===== src/rtl/serial_comm_pkg.sv =====
// Shared definitions for the UART-side word serializer and the receive-side byte assembler.
package serial_comm_pkg;

    localparam int BYTE_W     = 8;
    localparam int WORD_BYTES = 3;

    typedef enum logic [2:0] {
        IDLE    = 3'd0,
        LOAD    = 3'd1,
        START   = 3'd2,
        WAIT_HI = 3'd3,
        WAIT_LO = 3'd4,
        NEXT    = 3'd5,
        DONE    = 3'd6,
        ABORT   = 3'd7
    } ser_tx_state_t;

endpackage


===== src/rtl/word_serial_tx_if.sv =====
// Bundle between the serializer (master side) and its word source plus uart_tx (slave side).
import serial_comm_pkg::*;

// Word handshake: a word is accepted on a clock edge where send=1 and ready=1; send while
// ready=0 is dropped. Byte handshake: tx_start pulses one cycle to load tx_data, and tx_data
// stays put until uart_tx lowers tx_busy for that byte.
interface word_serial_tx_if #(
    parameter int NUM_BYTES = WORD_BYTES
) ();
    logic                        send;
    logic [BYTE_W*NUM_BYTES-1:0] data_in;
    logic                        tx_busy;
    logic [BYTE_W-1:0]           tx_data;
    logic                        tx_start;
    logic                        ready;
    logic                        done;
    logic                        error;
    ser_tx_state_t               dbg_state;

    modport master (
        input  send, data_in, tx_busy,
        output tx_data, tx_start, ready, done, error, dbg_state
    );

    modport slave (
        output send, data_in, tx_busy,
        input  tx_data, tx_start, ready, done, error, dbg_state
    );
endinterface


===== src/rtl/word_serial_tx.sv =====
// Splits one word into bytes for uart_tx, pacing on tx_busy and retrying bytes whose
// busy flag never rises.
import serial_comm_pkg::*;

module word_serial_tx #(
    parameter int NUM_BYTES    = WORD_BYTES,
    parameter bit MSB_FIRST    = 1'b1,
    parameter int BUSY_TIMEOUT = 16,
    parameter int MAX_RETRY    = 3
) (
    input logic              clk,
    input logic              reset,
    word_serial_tx_if.master bus
);

    localparam int WORD_W  = BYTE_W * NUM_BYTES;
    localparam int TIMER_W = (BUSY_TIMEOUT > 1) ? $clog2(BUSY_TIMEOUT) : 1;
    localparam int BCNT_W  = (NUM_BYTES > 1) ? $clog2(NUM_BYTES) : 1;
    localparam int RCNT_W  = (MAX_RETRY > 0) ? $clog2(MAX_RETRY + 1) : 1;

    ser_tx_state_t     state_q, state_d;
    logic [WORD_W-1:0] sreg_q, sreg_d;
    logic [BCNT_W-1:0] byte_cnt_q, byte_cnt_d;
    logic [RCNT_W-1:0] retry_cnt_q, retry_cnt_d;
    logic [TIMER_W-1:0] timer_q, timer_d;
    logic [BYTE_W-1:0] tx_data_q, tx_data_d;
    logic              tx_start_q, tx_start_d;
    logic              ready_q, ready_d;
    logic              done_q, done_d;
    logic              error_q, error_d;

    logic [BYTE_W-1:0] cur_byte;
    logic [WORD_W-1:0] sreg_shifted;

    // The byte on the wire always sits at the send end of the shift register.
    assign cur_byte     = MSB_FIRST ? sreg_q[WORD_W-1 -: BYTE_W] : sreg_q[BYTE_W-1:0];
    assign sreg_shifted = MSB_FIRST ? (sreg_q << BYTE_W) : (sreg_q >> BYTE_W);

    always_comb begin
        state_d     = state_q;
        sreg_d      = sreg_q;
        byte_cnt_d  = byte_cnt_q;
        retry_cnt_d = retry_cnt_q;
        timer_d     = timer_q;
        tx_data_d   = tx_data_q;
        tx_start_d  = 1'b0;
        ready_d     = 1'b0;
        done_d      = 1'b0;
        error_d     = 1'b0;

        case (state_q)
            IDLE: begin
                ready_d = 1'b1;
                if (bus.send) begin
                    sreg_d      = bus.data_in;
                    byte_cnt_d  = '0;
                    retry_cnt_d = '0;
                    ready_d     = 1'b0;
                    state_d     = LOAD;
                end
            end
            LOAD: begin
                tx_data_d = cur_byte;
                if (!bus.tx_busy) begin
                    tx_start_d = 1'b1;
                    state_d    = START;
                end
            end
            START: begin
                timer_d = '0;
                state_d = WAIT_HI;
            end
            WAIT_HI: begin
                if (bus.tx_busy) begin
                    state_d = WAIT_LO;
                end else if (timer_q == TIMER_W'(BUSY_TIMEOUT - 1)) begin
                    timer_d = '0;
                    if (retry_cnt_q == RCNT_W'(MAX_RETRY)) begin
                        error_d = 1'b1;
                        state_d = ABORT;
                    end else begin
                        retry_cnt_d = retry_cnt_q + 1'b1;
                        state_d     = LOAD;
                    end
                end else begin
                    timer_d = timer_q + 1'b1;
                end
            end
            WAIT_LO: begin
                if (!bus.tx_busy) state_d = NEXT;
            end
            NEXT: begin
                sreg_d      = sreg_shifted;
                retry_cnt_d = '0;
                // Cleared rather than incremented on the last byte so the counter never wraps.
                if (byte_cnt_q == BCNT_W'(NUM_BYTES - 1)) begin
                    byte_cnt_d = '0;
                    done_d     = 1'b1;
                    state_d    = DONE;
                end else begin
                    byte_cnt_d = byte_cnt_q + 1'b1;
                    state_d    = LOAD;
                end
            end
            DONE: begin
                ready_d = 1'b1;
                state_d = IDLE;
            end
            ABORT: begin
                retry_cnt_d = '0;
                ready_d     = 1'b1;
                state_d     = IDLE;
            end
            default: begin
                ready_d = 1'b1;
                state_d = IDLE;
            end
        endcase
    end

    always_ff @(posedge clk or negedge reset) begin
        if (!reset) begin
            state_q     <= IDLE;
            sreg_q      <= '0;
            byte_cnt_q  <= '0;
            retry_cnt_q <= '0;
            timer_q     <= '0;
            tx_data_q   <= '0;
            tx_start_q  <= 1'b0;
            ready_q     <= 1'b1;
            done_q      <= 1'b0;
            error_q     <= 1'b0;
        end else begin
            state_q     <= state_d;
            sreg_q      <= sreg_d;
            byte_cnt_q  <= byte_cnt_d;
            retry_cnt_q <= retry_cnt_d;
            timer_q     <= timer_d;
            tx_data_q   <= tx_data_d;
            tx_start_q  <= tx_start_d;
            ready_q     <= ready_d;
            done_q      <= done_d;
            error_q     <= error_d;
        end
    end

    assign bus.tx_data   = tx_data_q;
    assign bus.tx_start  = tx_start_q;
    assign bus.ready     = ready_q;
    assign bus.done      = done_q;
    assign bus.error     = error_q;
    assign bus.dbg_state = state_q;

endmodule


===== src/flat_wrapper.sv =====
// flat-port wrapper written by rule: the top's interface ports become plain ports
module word_serial_tx_flat 
#(
    parameter int NUM_BYTES    = WORD_BYTES,
    parameter bit MSB_FIRST    = 1'b1,
    parameter int BUSY_TIMEOUT = 16,
    parameter int MAX_RETRY    = 3
)
  (clk, reset, bus_send, bus_data_in, bus_tx_busy, bus_tx_data, bus_tx_start, bus_ready, bus_done, bus_error, bus_dbg_state);
  word_serial_tx_if #(.NUM_BYTES(NUM_BYTES)) bus_i ();
  input logic clk;
  input logic reset;
  input wire logic [$bits(bus_i.send)-1:0] bus_send;
  input wire logic [$bits(bus_i.data_in)-1:0] bus_data_in;
  input wire logic [$bits(bus_i.tx_busy)-1:0] bus_tx_busy;
  output wire logic [$bits(bus_i.tx_data)-1:0] bus_tx_data;
  output wire logic [$bits(bus_i.tx_start)-1:0] bus_tx_start;
  output wire logic [$bits(bus_i.ready)-1:0] bus_ready;
  output wire logic [$bits(bus_i.done)-1:0] bus_done;
  output wire logic [$bits(bus_i.error)-1:0] bus_error;
  output wire logic [$bits(bus_i.dbg_state)-1:0] bus_dbg_state;
  assign bus_i.send = bus_send;
  assign bus_i.data_in = bus_data_in;
  assign bus_i.tx_busy = bus_tx_busy;
  assign bus_tx_data = bus_i.tx_data;
  assign bus_tx_start = bus_i.tx_start;
  assign bus_ready = bus_i.ready;
  assign bus_done = bus_i.done;
  assign bus_error = bus_i.error;
  assign bus_dbg_state = bus_i.dbg_state;
  word_serial_tx #(.NUM_BYTES(NUM_BYTES), .MSB_FIRST(MSB_FIRST), .BUSY_TIMEOUT(BUSY_TIMEOUT), .MAX_RETRY(MAX_RETRY)) u_core (.clk(clk), .reset(reset), .bus(bus_i));
endmodule

===== config.mk =====
export PLATFORM = asap7
export DESIGN_NAME = word_serial_tx_flat
export DESIGN_NICKNAME = d
export VERILOG_FILES = /design/src/rtl/serial_comm_pkg.sv /design/src/rtl/word_serial_tx_if.sv /design/src/rtl/word_serial_tx.sv /design/src/flat_wrapper.sv
export SDC_FILE = /design/constraint.sdc
export NUM_CORES = 1
export LEC_CHECK = 0
export ABC_AREA = 0
export BUFFER_PORTS_ARGS = -buffer_cell BUFx4_ASAP7_75t_R
export CORE_MARGIN = 0.75
export CORE_UTILIZATION = 57
export CORNER = BC
export CTS_CLUSTER_DIAMETER = 15
export DETAILED_ROUTE_END_ITERATION = 8
export PLACE_DENSITY = 0.93
export RECOVER_POWER = 100
export SLEW_MARGIN = 0
export SYNTH_ARGS = -nofsm -noshare
export SYNTH_HDL_FRONTEND = slang
export SYNTH_SLANG_ARGS = --single-unit

===== constraint.sdc =====
# times in ps, capacitances in fF
create_clock -name clk -period 235 [get_ports clk]
set_input_delay 35.25 -clock clk [delete_from_list [all_inputs] [get_ports clk]]
set_output_delay 35.25 -clock clk [all_outputs]
set_load 2 [all_outputs]

==> results of run 1 <==
-- kinds of logic (layout without fill, tap and decap cells) --
group,count (synthesis),after routing
compound gates,78,78
xor+xnor,1,1
buf+inv,55,93
flops,47,47
other cells,1,47
simple gates,54,54
-- cell usage in the layout (no fill, tap or decap) --
master	Yosys	final
AND2x2	4	5
AND3x1	9	9
AND4x1	5	5
AO21x1	9	9
AO221x1	1	1
AO22x1	2	2
AO32x1	9	9
AOI21x1	19	19
AOI22x1	1	1
BUFx12	0	1
BUFx2	3	10
BUFx3	7	1
BUFx4	0	41
CKINVDCx5p33	0	1
DFFASRHQNx1	47	47
INVx1	35	36
INVx2	2	1
INVx3	1	1
INVx5	0	1
NAND2x1	20	20
NAND2x2	1	1
NOR2x1	5	5
NOR3x1	1	1
OA211x2	7	7
OA21x2	16	16
OA222x2	1	1
OAI21x1	10	10
OAI22x1	3	3
OR2x2	1	1
OR3x1	1	1
OR4x1	4	4
OR5x1	2	2
TIEHIx1	1	47
XOR2x2	1	1
-- metal layers --
layer | vias up | track usage | wire (µm)
M4 | 34 | 0.0233 | 58
M7 | - | 0 | 0
M5 | 0 | 0.0312 | 24
M2 | 1297 | 0.201 | 198
M1 | 919 | - | -
M6 | 0 | 0 | 0
M3 | 181 | 0.168 | 300
-- sequential cells by signal, indices dropped and copies added, names as in the netlist --
name                  cells
u_core.sreg_q            24
u_core.bus.tx_data        8
u_core.timer_q            4
u_core.bus.dbg_state      3
u_core.byte_cnt_q         2
u_core.retry_cnt_q        2
u_core.bus.done           1
u_core.bus.error          1
u_core.bus.ready          1
u_core.bus.tx_start       1
-- synth_stat cells, types with 2 or more instances --
master	instances
AO21x1	9
NOR2x1	5
BUFx3	7
OR4x1	4
OA211x2	7
INVx2	2
AND3x1	9
INVx1	35
BUFx6f	4
AO22x1	2
AND2x2	4
OR5x1	2
AOI21x1	19
OAI21x1	10
AO32x1	9
NAND2x1	20
BUFx2	3
OAI22x1	3
BUFx12f	2
DFFASRHQNx1	47
OA21x2	16
AND4x1	5
-- stage by stage --
stage                     cell area [µm²]   util  std cells
after floorplan                      37.7      -        282
after global placement               42.1  0.682        370
after detailed placement             42.1  0.682        370
after CTS                            43.1  0.699        378
after global routing                 43.0  0.696        378
final                                43.0  0.696        378
-- path summary, 6_finish.rpt --
| check | depth (start not counted) | end | slack (ps) | startpoint |
|---|---|---|---|---|
| min in group asynchronous | 1 | u_core.bus.tx_start | 14 | reset |
| worst max register to register | 5 | u_core.sreg_q[4] | 21 | u_core.bus.dbg_state[2] |
| worst max-delay path | 3 | bus_dbg_state[1] | 20 | u_core.bus.dbg_state[1] |
| max in group asynchronous | 1 | u_core.bus.ready | 165 | reset |
| worst min register to register | 1 | u_core.sreg_q[13] | 40 | u_core.sreg_q[13] |
| worst min-delay path | 2 | u_core.sreg_q[6] | 7 | bus_data_in[6] |
-- where the power goes --
| part | total (mW) | switching (mW) | internal (mW) |
|---|---|---|---|
| Clock | 0.175 | 0.108 | 0.0670 |
| Sequential | 0.606 | 0.124 | 0.483 |
| Combinational | 0.706 | 0.354 | 0.353 |
| Total | 1.49 | 0.585 | 0.902 |
-- final cells by class --
cell class / instances / area share
clock buffers: 6 / 0.0139
repair buffers: 47 / 0.108
well taps: 58 / 0.0394
tie cells: 47 / 0.0478
multi-input cells: 133 / 0.327
clock inverters: 2 / 0.00984
inverters: 38 / 0.0397
flip-flops and latches: 47 / 0.415
==> metrics.log, run 1 <==
[metrics] required time of the worst setup path: 200 ps
[metrics] static power due to leakage: 20.1 nW
[metrics] DRC: 0
[metrics] Clock Tree Buf Depth: 2
[metrics] peak supply drop: 6.87 mV
[metrics] H-tree Lvls: 2
[metrics] io pins: 43
[metrics] Sequential Area: 17.8 µm²
[metrics] number of buffers inserted for hold repair after clock tree synthesis: 0
[metrics] fraction of registers with async set or reset after synthesis: 1.00
[metrics] count of inserted antenna diode cells: 0
[metrics] number of standard-cell rows in the floorplan: 29
[metrics] vias in the first global route: 2,281
[metrics] synthesized-area fraction occupied by ao, oa, aoi and oai cells: 0.247
[metrics] vias per cell: 6.43
[metrics] iteration-0 DRC count of the detailed router: 46
[metrics] share of synthesized area occupied by flip-flops and latches: 0.499
[metrics] Cells after Synth: 236
[metrics] largest family of logic cells by synthesized area: compound AO/OA/AOI/OAI gates
[metrics] area fraction in and, or, nand and nor cells after synthesis: 0.143
[metrics] Slew Limit Headroom: 0.506
[metrics] final critical-path share of the clock period: 0.914
[metrics] detail-routed net length per standard cell: 1.54 µm
[metrics] starting density of the core: 0.579
[metrics] post-synthesis instance area: 35.7 µm²
[metrics] setup repair after global routing missed its margin: false
[metrics] number of buffers created by CTS: 5
[metrics] routed vias: 2,431
[metrics] clock insertion delay at the later pin of the skew report: 43 ps
[metrics] TritonCTS Sinks: 47
[metrics] Setup Total Neg Slack: 0 ps
[metrics] number of synthesized register bits: 47
[metrics] die area: 88.7 µm²
[metrics] number of nets in the layout: 347
[metrics] total area of multi-input combinational cells: 14.0 µm²
[metrics] signed area change from the synthesized netlist to the final layout: 20.2%
[metrics] area share of xor/xnor cells in the synthesized design: 0.00449
[metrics] wirelength, routed: 582 µm
[metrics] Post-Route Skew: 4.49 ps
[metrics] Yosys top cell by area: DFFASRHQNx1
[metrics] Synth area leaders: DFFASRHQNx1 50%, AOI21x1 6.2%, NAND2x1 4.9%, OA21x2 4.6%, INVx1 4.3%
[metrics] gp weighted congestion: 0.511
[metrics] slowest cell on the critical path: DFFASRHQNx1
[metrics] max-cap violation count: 0
[metrics] GR Overflow Total: 0
[metrics] root cell of the clock tree: BUFx2
[metrics] TritonRoute pass-1 iters: 4
[metrics] clock-pin slew reported for the worst setup and hold paths after clock tree synthesis: 34 ps
[metrics] synth warn: 1
[metrics] number of cells upsized or downsized after cts: 0
[metrics] Critical path buffers and inverters: 3
[metrics] worst slew pin tran: 158 ps
[metrics] cell-by-cell listing of the critical path: BUFx2, INVx2, BUFx4
[metrics] kind of cell with the highest combined delay on the critical path: flip-flops
[metrics] adder and majority cell fraction of the synthesized area: 0
[metrics] delay of the slowest cell on the worst path: 73 ps
[metrics] dominant synthesized flop cell: DFFASRHQNx1
[metrics] CORE AREA: 61.7 µm²
[metrics] Crit path arrival time: 180 ps
[metrics] final hold vios: 0
[metrics] total count of max-transition violations in the final report: 0
[metrics] Crit. End Element: primary output
[metrics] die boundary width: 9.42 µm
[metrics] Place WS: 34.7 ps
[metrics] area share of the largest cell type after synthesis: 0.499
[metrics] run status: finished clean
[metrics] global-route usage over all layers: 0.0862
[metrics] Power Density: 34,600 nW/µm²
[metrics] total half-perimeter wirelength after legalization and detailed placement: 439 µm
[metrics] # setup viols final: 0
[metrics] CP Max Fanout: 11
[metrics] wire length of the first global-routing pass: 992 µm
[metrics] CTS tree: built
[metrics] count of distinct cell types in the synthesized netlist: 34
[metrics] min cycle time layout: 215 ps
[metrics] kind of critical path: reg2out
[metrics] Die Height: 9.42 µm
[metrics] startpoint types: register
[metrics] proportion of layout cells with a drive suffix above 1: 0.278
[metrics] Port Buffer Count: 42
[metrics] worst hold path class: in2reg
[metrics] f_max: 4650 MHz
[metrics] overall power: 1.49 mW
[metrics] worst slack on hold paths: 7.35 ps
[metrics] mean post-synth cell area: 0.151 µm²
[metrics] fillers: 293
[metrics] number of nets with antenna violations after routing: 0
[metrics] maximum number of pins on one net before global-route repair: 48
[metrics] post-CTS setup-driven buffer insertion count: 0
[metrics] final worst-path setup slack: 20.2 ps
No activity file was read; power rests on OpenSTA's default activity.
==> inputs of run 2 (changes only) <==
--- a/config.mk
+++ b/config.mk
@@ -5,15 +5,15 @@
 export SDC_FILE = /design/constraint.sdc
 export NUM_CORES = 1
 export LEC_CHECK = 0
-export ABC_AREA = 0
 export BUFFER_PORTS_ARGS = -buffer_cell BUFx4_ASAP7_75t_R
 export CORE_MARGIN = 0.75
 export CORE_UTILIZATION = 57
 export CORNER = BC
 export CTS_CLUSTER_DIAMETER = 15
 export DETAILED_ROUTE_END_ITERATION = 8
+export MAX_ROUTING_LAYER = M5
 export PLACE_DENSITY = 0.93
-export RECOVER_POWER = 100
+export RECOVER_POWER = 25
 export SLEW_MARGIN = 0
 export SYNTH_ARGS = -nofsm -noshare
 export SYNTH_HDL_FRONTEND = slang
==> run 2 against run 1 <==
- die area stayed put
- critical endpoint is now u_core.bus.dbg_state[2]
- cell count stayed put
- largest power group unchanged
- global-route usage is 2.8 points higher
- highest routed layer unchanged
- wire length is 0.86% higher
- critical path depth is 1 higher
- total power is 1.8% lower
==> metrics.log, run 2 (same netlist as run 1, synthesis figures left out) <==
[metrics] required time of the worst setup path: 263 ps
[metrics] detail-routed net length per standard cell: 1.55 µm
[metrics] global-route usage over all layers: 0.114
[metrics] min cycle time layout: 207 ps
[metrics] Power Density: 34,200 nW/µm²
[metrics] max-cap violation count: 0
[metrics] Die Height: 9.42 µm
[metrics] worst hold path class: in2reg
[metrics] post-CTS setup-driven buffer insertion count: 0
[metrics] TritonRoute pass-1 iters: 3
[metrics] startpoint of the worst setup timing path: u_core.bus.dbg_state[0]
[metrics] wirelength, routed: 587 µm
[metrics] Port Buffer Count: 42
[metrics] overall power: 1.46 mW
[metrics] CP Max Fanout: 14
[metrics] total half-perimeter wirelength after legalization and detailed placement: 451 µm
[metrics] Crit. End Element: register
[metrics] H-tree Lvls: 2
[metrics] number of standard-cell rows in the floorplan: 29
[metrics] start of the worst register-to-register path: u_core.bus.dbg_state[0]
[metrics] clock-pin slew reported for the worst setup and hold paths after clock tree synthesis: 32 ps
[metrics] # setup viols final: 0
[metrics] total count of max-transition violations in the final report: 0
[metrics] CTS tree: built
[metrics] hold path start: bus_data_in[6]
[metrics] setup repair after global routing missed its margin: false
[metrics] static power due to leakage: 20.1 nW
[metrics] CORE AREA: 61.7 µm²
[metrics] die boundary width: 9.42 µm
[metrics] clock insertion delay at the later pin of the skew report: 42 ps
[metrics] Slew Limit Headroom: 0.506
[metrics] DRC: 0
[metrics] Most flops, register: u_core.sreg_q
[metrics] number of buffers created by CTS: 5
[metrics] vias in the first global route: 2,309
[metrics] kind of critical path: reg2reg
[metrics] iteration-0 DRC count of the detailed router: 77
[metrics] root cell of the clock tree: BUFx2
[metrics] die area: 88.7 µm²
[metrics] run status: finished clean
[metrics] commonest non-fill, non-tap cells in the layout: 47 x DFFASRHQNx1, 47 x TIEHIx1, 41 x BUFx4
[metrics] final hold vios: 0
[metrics] GR Overflow Total: 0
[metrics] number of flip-flops under the largest register name: 24
[metrics] wire length of the first global-routing pass: 996 µm
[metrics] routed vias: 2,405
[metrics] Setup Total Neg Slack: 0 ps
[metrics] number of buffers inserted for hold repair after clock tree synthesis: 0
[metrics] startpoint types: register
[metrics] Crit path arrival time: 234 ps
[metrics] final critical-path share of the clock period: 0.880
[metrics] Clock Tree Buf Depth: 2
[metrics] vias per cell: 6.36
[metrics] worst slew pin tran: 158 ps
[metrics] count of inserted antenna diode cells: 0
[metrics] number of nets in the layout: 347
[metrics] f_max: 4830 MHz
[metrics] starting density of the core: 0.579
[metrics] TritonCTS Sinks: 47
[metrics] signed area change from the synthesized netlist to the final layout: 19.4%
[metrics] Post-Route Skew: 4.54 ps
[metrics] number of cells upsized or downsized after cts: 0
[metrics] proportion of layout cells with a drive suffix above 1: 0.281
[metrics] peak supply drop: 6.29 mV
[metrics] reg-to-reg setup timing slack: 28 ps
[metrics] io pins: 43
[metrics] number of nets with antenna violations after routing: 0
[metrics] gp weighted congestion: 0.555
[metrics] maximum number of pins on one net before global-route repair: 48
[run 2: final cells by class]
type / count / area (µm²)
clock inverters: 2 / 0.146
tie cells: 47 / 2.06
flip-flops and latches: 47 / 17.8
repair buffers: 47 / 4.69
well taps: 58 / 1.69
inverters: 38 / 1.72
clock buffers: 6 / 0.437
multi-input cells: 133 / 14.1
fillers: 293 / 19.1
[run 2: power breakdown]
part | total [mW] | switching [mW] | internal [mW] | leakage (nW)
Sequential | 0.605 | 0.122 | 0.483 | 5.51
Combinational | 0.718 | 0.358 | 0.360 | 14.2
Clock | 0.137 | 0.0977 | 0.0394 | 0.359
[run 2: layer usage]
layer / wire length [µm] / track usage / share of wire / vias up
M5: 28 / 0.0371 / 0.048 / 0
M7: 0 / - / 0 / -
M2: 213 / 0.197 / 0.36 / 1313
M3: 297 / 0.171 / 0.51 / 138
M4: 48 / 0.0247 / 0.082 / 35
M6: 0 / - / 0 / 0
M1: - / - / - / 919
[run 2: critical path, stage by stage (launching register included)]
cell	delay, ps
DFFASRHQNx1	73
INVx3	24
AND3x1	45
AO221x1	32
AO32x1	17
[run 2: path summary, 6_finish.rpt]
kind,depth (start not counted),endpoint
setup reg to reg,4,u_core.bus.dbg_state[2]
hold reg to reg,1,u_core.sreg_q[13]
hold / removal,2,u_core.sreg_q[6]
setup / recovery,4,u_core.bus.dbg_state[2]
max in group asynchronous,1,u_core.bus.ready
min in group asynchronous,1,u_core.bus.tx_data[0]
[run 2: through the flow]
step                instances  hold slack [ps]  cell area [µm²]  setup slack [ps]  utilization
floorplan                 282             9.46             37.7              60.0            -
global placement          370             38.6             42.1              39.2        0.682
detailed placement        370             38.7             42.1              36.9        0.682
CTS                       378             4.56             42.7              30.2        0.692
global route              378             5.21             42.7              24.0        0.691
finish                    378             8.56             42.7              28.2        0.691
==> inputs of run 3 (changes only) <==
--- a/config.mk
+++ b/config.mk
@@ -6,11 +6,12 @@
 export NUM_CORES = 1
 export LEC_CHECK = 0
 export BUFFER_PORTS_ARGS = -buffer_cell BUFx4_ASAP7_75t_R
-export CORE_MARGIN = 0.75
+export CORE_MARGIN = 2.5
 export CORE_UTILIZATION = 57
 export CORNER = BC
 export CTS_CLUSTER_DIAMETER = 15
 export DETAILED_ROUTE_END_ITERATION = 8
+export GPL_ROUTABILITY_DRIVEN = 1
 export MAX_ROUTING_LAYER = M5
 export PLACE_DENSITY = 0.93
 export RECOVER_POWER = 25
@@ -18,3 +19,4 @@
 export SYNTH_ARGS = -nofsm -noshare
 export SYNTH_HDL_FRONTEND = slang
 export SYNTH_SLANG_ARGS = --single-unit
+export TNS_END_PERCENT = 1
==> run 3 against run 2 <==
- total power up 1.7%
- sequential cell count unchanged
- via count grew 1.8%
- die area grew 88%
- clock power up 15%
- non-clock buffer count did not move
- setup slack lost 2.3 ps
- clock skew shrank 0.16 ps
- count of clock-buffer cells in the layout unchanged
- critical path type unchanged
- critical endpoint unchanged
- largest cell class unchanged
==> metrics.log, run 3 (same netlist as run 1, synthesis figures left out) <==
[metrics] run status: finished clean
[metrics] worst hold path class: in2reg
[metrics] f_max: 4780 MHz
[metrics] slowest cell on the critical path: DFFASRHQNx1
[metrics] post-CTS setup-driven buffer insertion count: 0
[metrics] DP Area: 42.1 µm²
[metrics] setup repair after global routing missed its margin: false
[metrics] number of nets in the layout: 347
[metrics] static power due to leakage: 20.4 nW
[metrics] number of cells upsized or downsized after cts: 0
[metrics] detailed-routed wire length on M3: 332 µm
[metrics] CP Max Fanout: 14
[metrics] TritonCTS Sinks: 47
[metrics] final std cell area, no fill: 42.8 µm²
[metrics] Crit path arrival time: 238 ps
[metrics] Die Height: 12.9 µm
[metrics] routed vias: 2,448
[metrics] startpoint types: register
[metrics] sequential power share: 0.400
[metrics] kind of cell with the highest combined delay on the critical path: flip-flops
[metrics] peak supply drop: 6.70 mV
[metrics] starting density of the core: 0.604
[metrics] final hold vios: 0
[metrics] final critical-path share of the clock period: 0.890
[metrics] total area of multi-input combinational cells: 14.1 µm²
[metrics] Crit. End Element: register
[metrics] detail-routed net length per standard cell: 1.78 µm
[metrics] total count of max-transition violations in the final report: 0
[metrics] global-route usage over all layers: 0.0647
[metrics] Most flops, register: u_core.sreg_q
[metrics] Reg2Reg Depth: 4
[metrics] DRC: 0
[metrics] min cycle time layout: 209 ps
[metrics] number of flip-flops under the largest register name: 24
[metrics] Hold Path Depth: 2
[metrics] combinational share of power: 0.494
[metrics] total half-perimeter wirelength after legalization and detailed placement: 516 µm
[metrics] H-tree Lvls: 2
[metrics] CTS tree: built
[metrics] cell-by-cell listing of the critical path: INVx3, AND3x1, AO221x1, AO32x1
[metrics] start of the worst register-to-register path: u_core.bus.dbg_state[0]
[metrics] Slew Limit Headroom: 0.474
[metrics] internal power: 0.899 mW
[metrics] sink of the worst hold path: u_core.sreg_q[6]
[metrics] maximum number of pins on one net before global-route repair: 48
[metrics] vias in the first global route: 2,191
[metrics] # setup viols final: 0
[metrics] Post-Route Skew: 4.39 ps
[metrics] GR Overflow Total: 0
[metrics] wirelength, routed: 670 µm
[metrics] die boundary width: 12.9 µm
[metrics] Power Density: 34,700 nW/µm²
[metrics] Sequential Area: 17.8 µm²
[metrics] TritonRoute pass-1 iters: 2
[metrics] number of buffers inserted for hold repair after clock tree synthesis: 0
[metrics] proportion of layout cells with a drive suffix above 1: 0.281
[metrics] number of buffers created by CTS: 5
[metrics] reg2reg end: u_core.bus.dbg_state[2]
[metrics] iteration-0 DRC count of the detailed router: 97
[metrics] hold path start: bus_data_in[6]
[metrics] signed area change from the synthesized netlist to the final layout: 19.8%
[metrics] vias per cell: 6.51
[metrics] WL M4: 80 µm
[metrics] Critical path buffers and inverters: 1
[metrics] fillers: 297
[metrics] max-cap violation count: 0
[metrics] number of nets with antenna violations after routing: 0
[metrics] delay of the slowest cell on the worst path: 73 ps
[metrics] clock insertion delay at the later pin of the skew report: 42 ps
[metrics] root cell of the clock tree: BUFx2
[metrics] commonest non-fill, non-tap cells in the layout: 47 x DFFASRHQNx1, 47 x TIEHIx1, 41 x BUFx4
[metrics] Setup Total Neg Slack: 0 ps
[metrics] Clk network pwr share: 0.106
[metrics] number of standard-cell rows in the floorplan: 28
[metrics] reg-to-reg setup timing slack: 26 ps
[metrics] CORE AREA: 59.2 µm²
[metrics] worst slew pin tran: 168 ps
[metrics] count of inserted antenna diode cells: 0
[metrics] required time of the worst setup path: 264 ps
[metrics] kind of critical path: reg2reg
[metrics] clock-pin slew reported for the worst setup and hold paths after clock tree synthesis: 33 ps
[metrics] io pins: 43
[metrics] wire length the detailed router placed on M2: 218 µm
[metrics] wire length of the first global-routing pass: 1080 µm
[metrics] Clock Tree Buf Depth: 2
[metrics] switching power total: 0.585 mW
[metrics] Port Buffer Count: 42
[metrics] gp weighted congestion: 0.536
[metrics] die area: 167 µm²
[metrics] Net Sw Frac: 0.394
-- run 3: area by class of cell --
cell class / instances / area share
Clock buffer: 6 / 0.0126
Timing Repair Buffer: 47 / 0.111
Sequential cell: 47 / 0.416
Tie cell: 47 / 0.0480
Clock inverter: 2 / 0.00443
Multi-Input combinational cell: 133 / 0.329
Inverter: 38 / 0.0402
Tap cell: 56 / 0.0381
-- run 3: how the worst max path moves through the flow --
stage | startpoint | endpoint | slack, ps | cells past startpoint
after detailed placement | u_core.bus.dbg_state[0] | u_core.retry_cnt_q[1] | 37 | 4
after CTS | u_core.bus.dbg_state[0] | u_core.bus.dbg_state[2] | 31 | 4
after floorplan | u_core.bus.dbg_state[1] | u_core.bus.tx_data[4] | 60 | 6
after global placement | u_core.bus.dbg_state[0] | u_core.retry_cnt_q[1] | 39 | 4
after global routing | u_core.bus.dbg_state[0] | u_core.bus.dbg_state[2] | 23 | 4
final | u_core.bus.dbg_state[0] | u_core.bus.dbg_state[2] | 26 | 4
-- run 3: stage by stage --
stage               cells  hold slack [ps]  worst slack, ps  power (mW)   util
floorplan             282             9.46             60.0        1.25      -
global placement      368             38.7             39.3        1.32  0.711
detailed placement    368             38.7             37.2        1.33  0.711
CTS                   376             4.90             31.2        1.49  0.724
global route          376             4.67             22.7        1.54  0.723
finish                376             7.09             25.9        1.48  0.723
-- run 3: layer usage --
metal | GRT usage | up-vias | share of wire
M1 | - | 919 | -
M2 | 0.101 | 1328 | 0.33
M3 | 0.0975 | 168 | 0.50
M4 | 0.0206 | 33 | 0.12
M5 | 0.0237 | 0 | 0.058
M6 | - | 0 | 0
M7 | - | - | 0
-- run 3: power by group through the flow --
stage,Clock (mW),Combinational [mW],Sequential [mW]
after floorplan,0,0.683,0.571
after global placement,0,0.719,0.599
after detailed placement,0,0.731,0.603
after CTS,0.159,0.734,0.593
after global routing,0.166,0.768,0.601
final,0.158,0.733,0.594
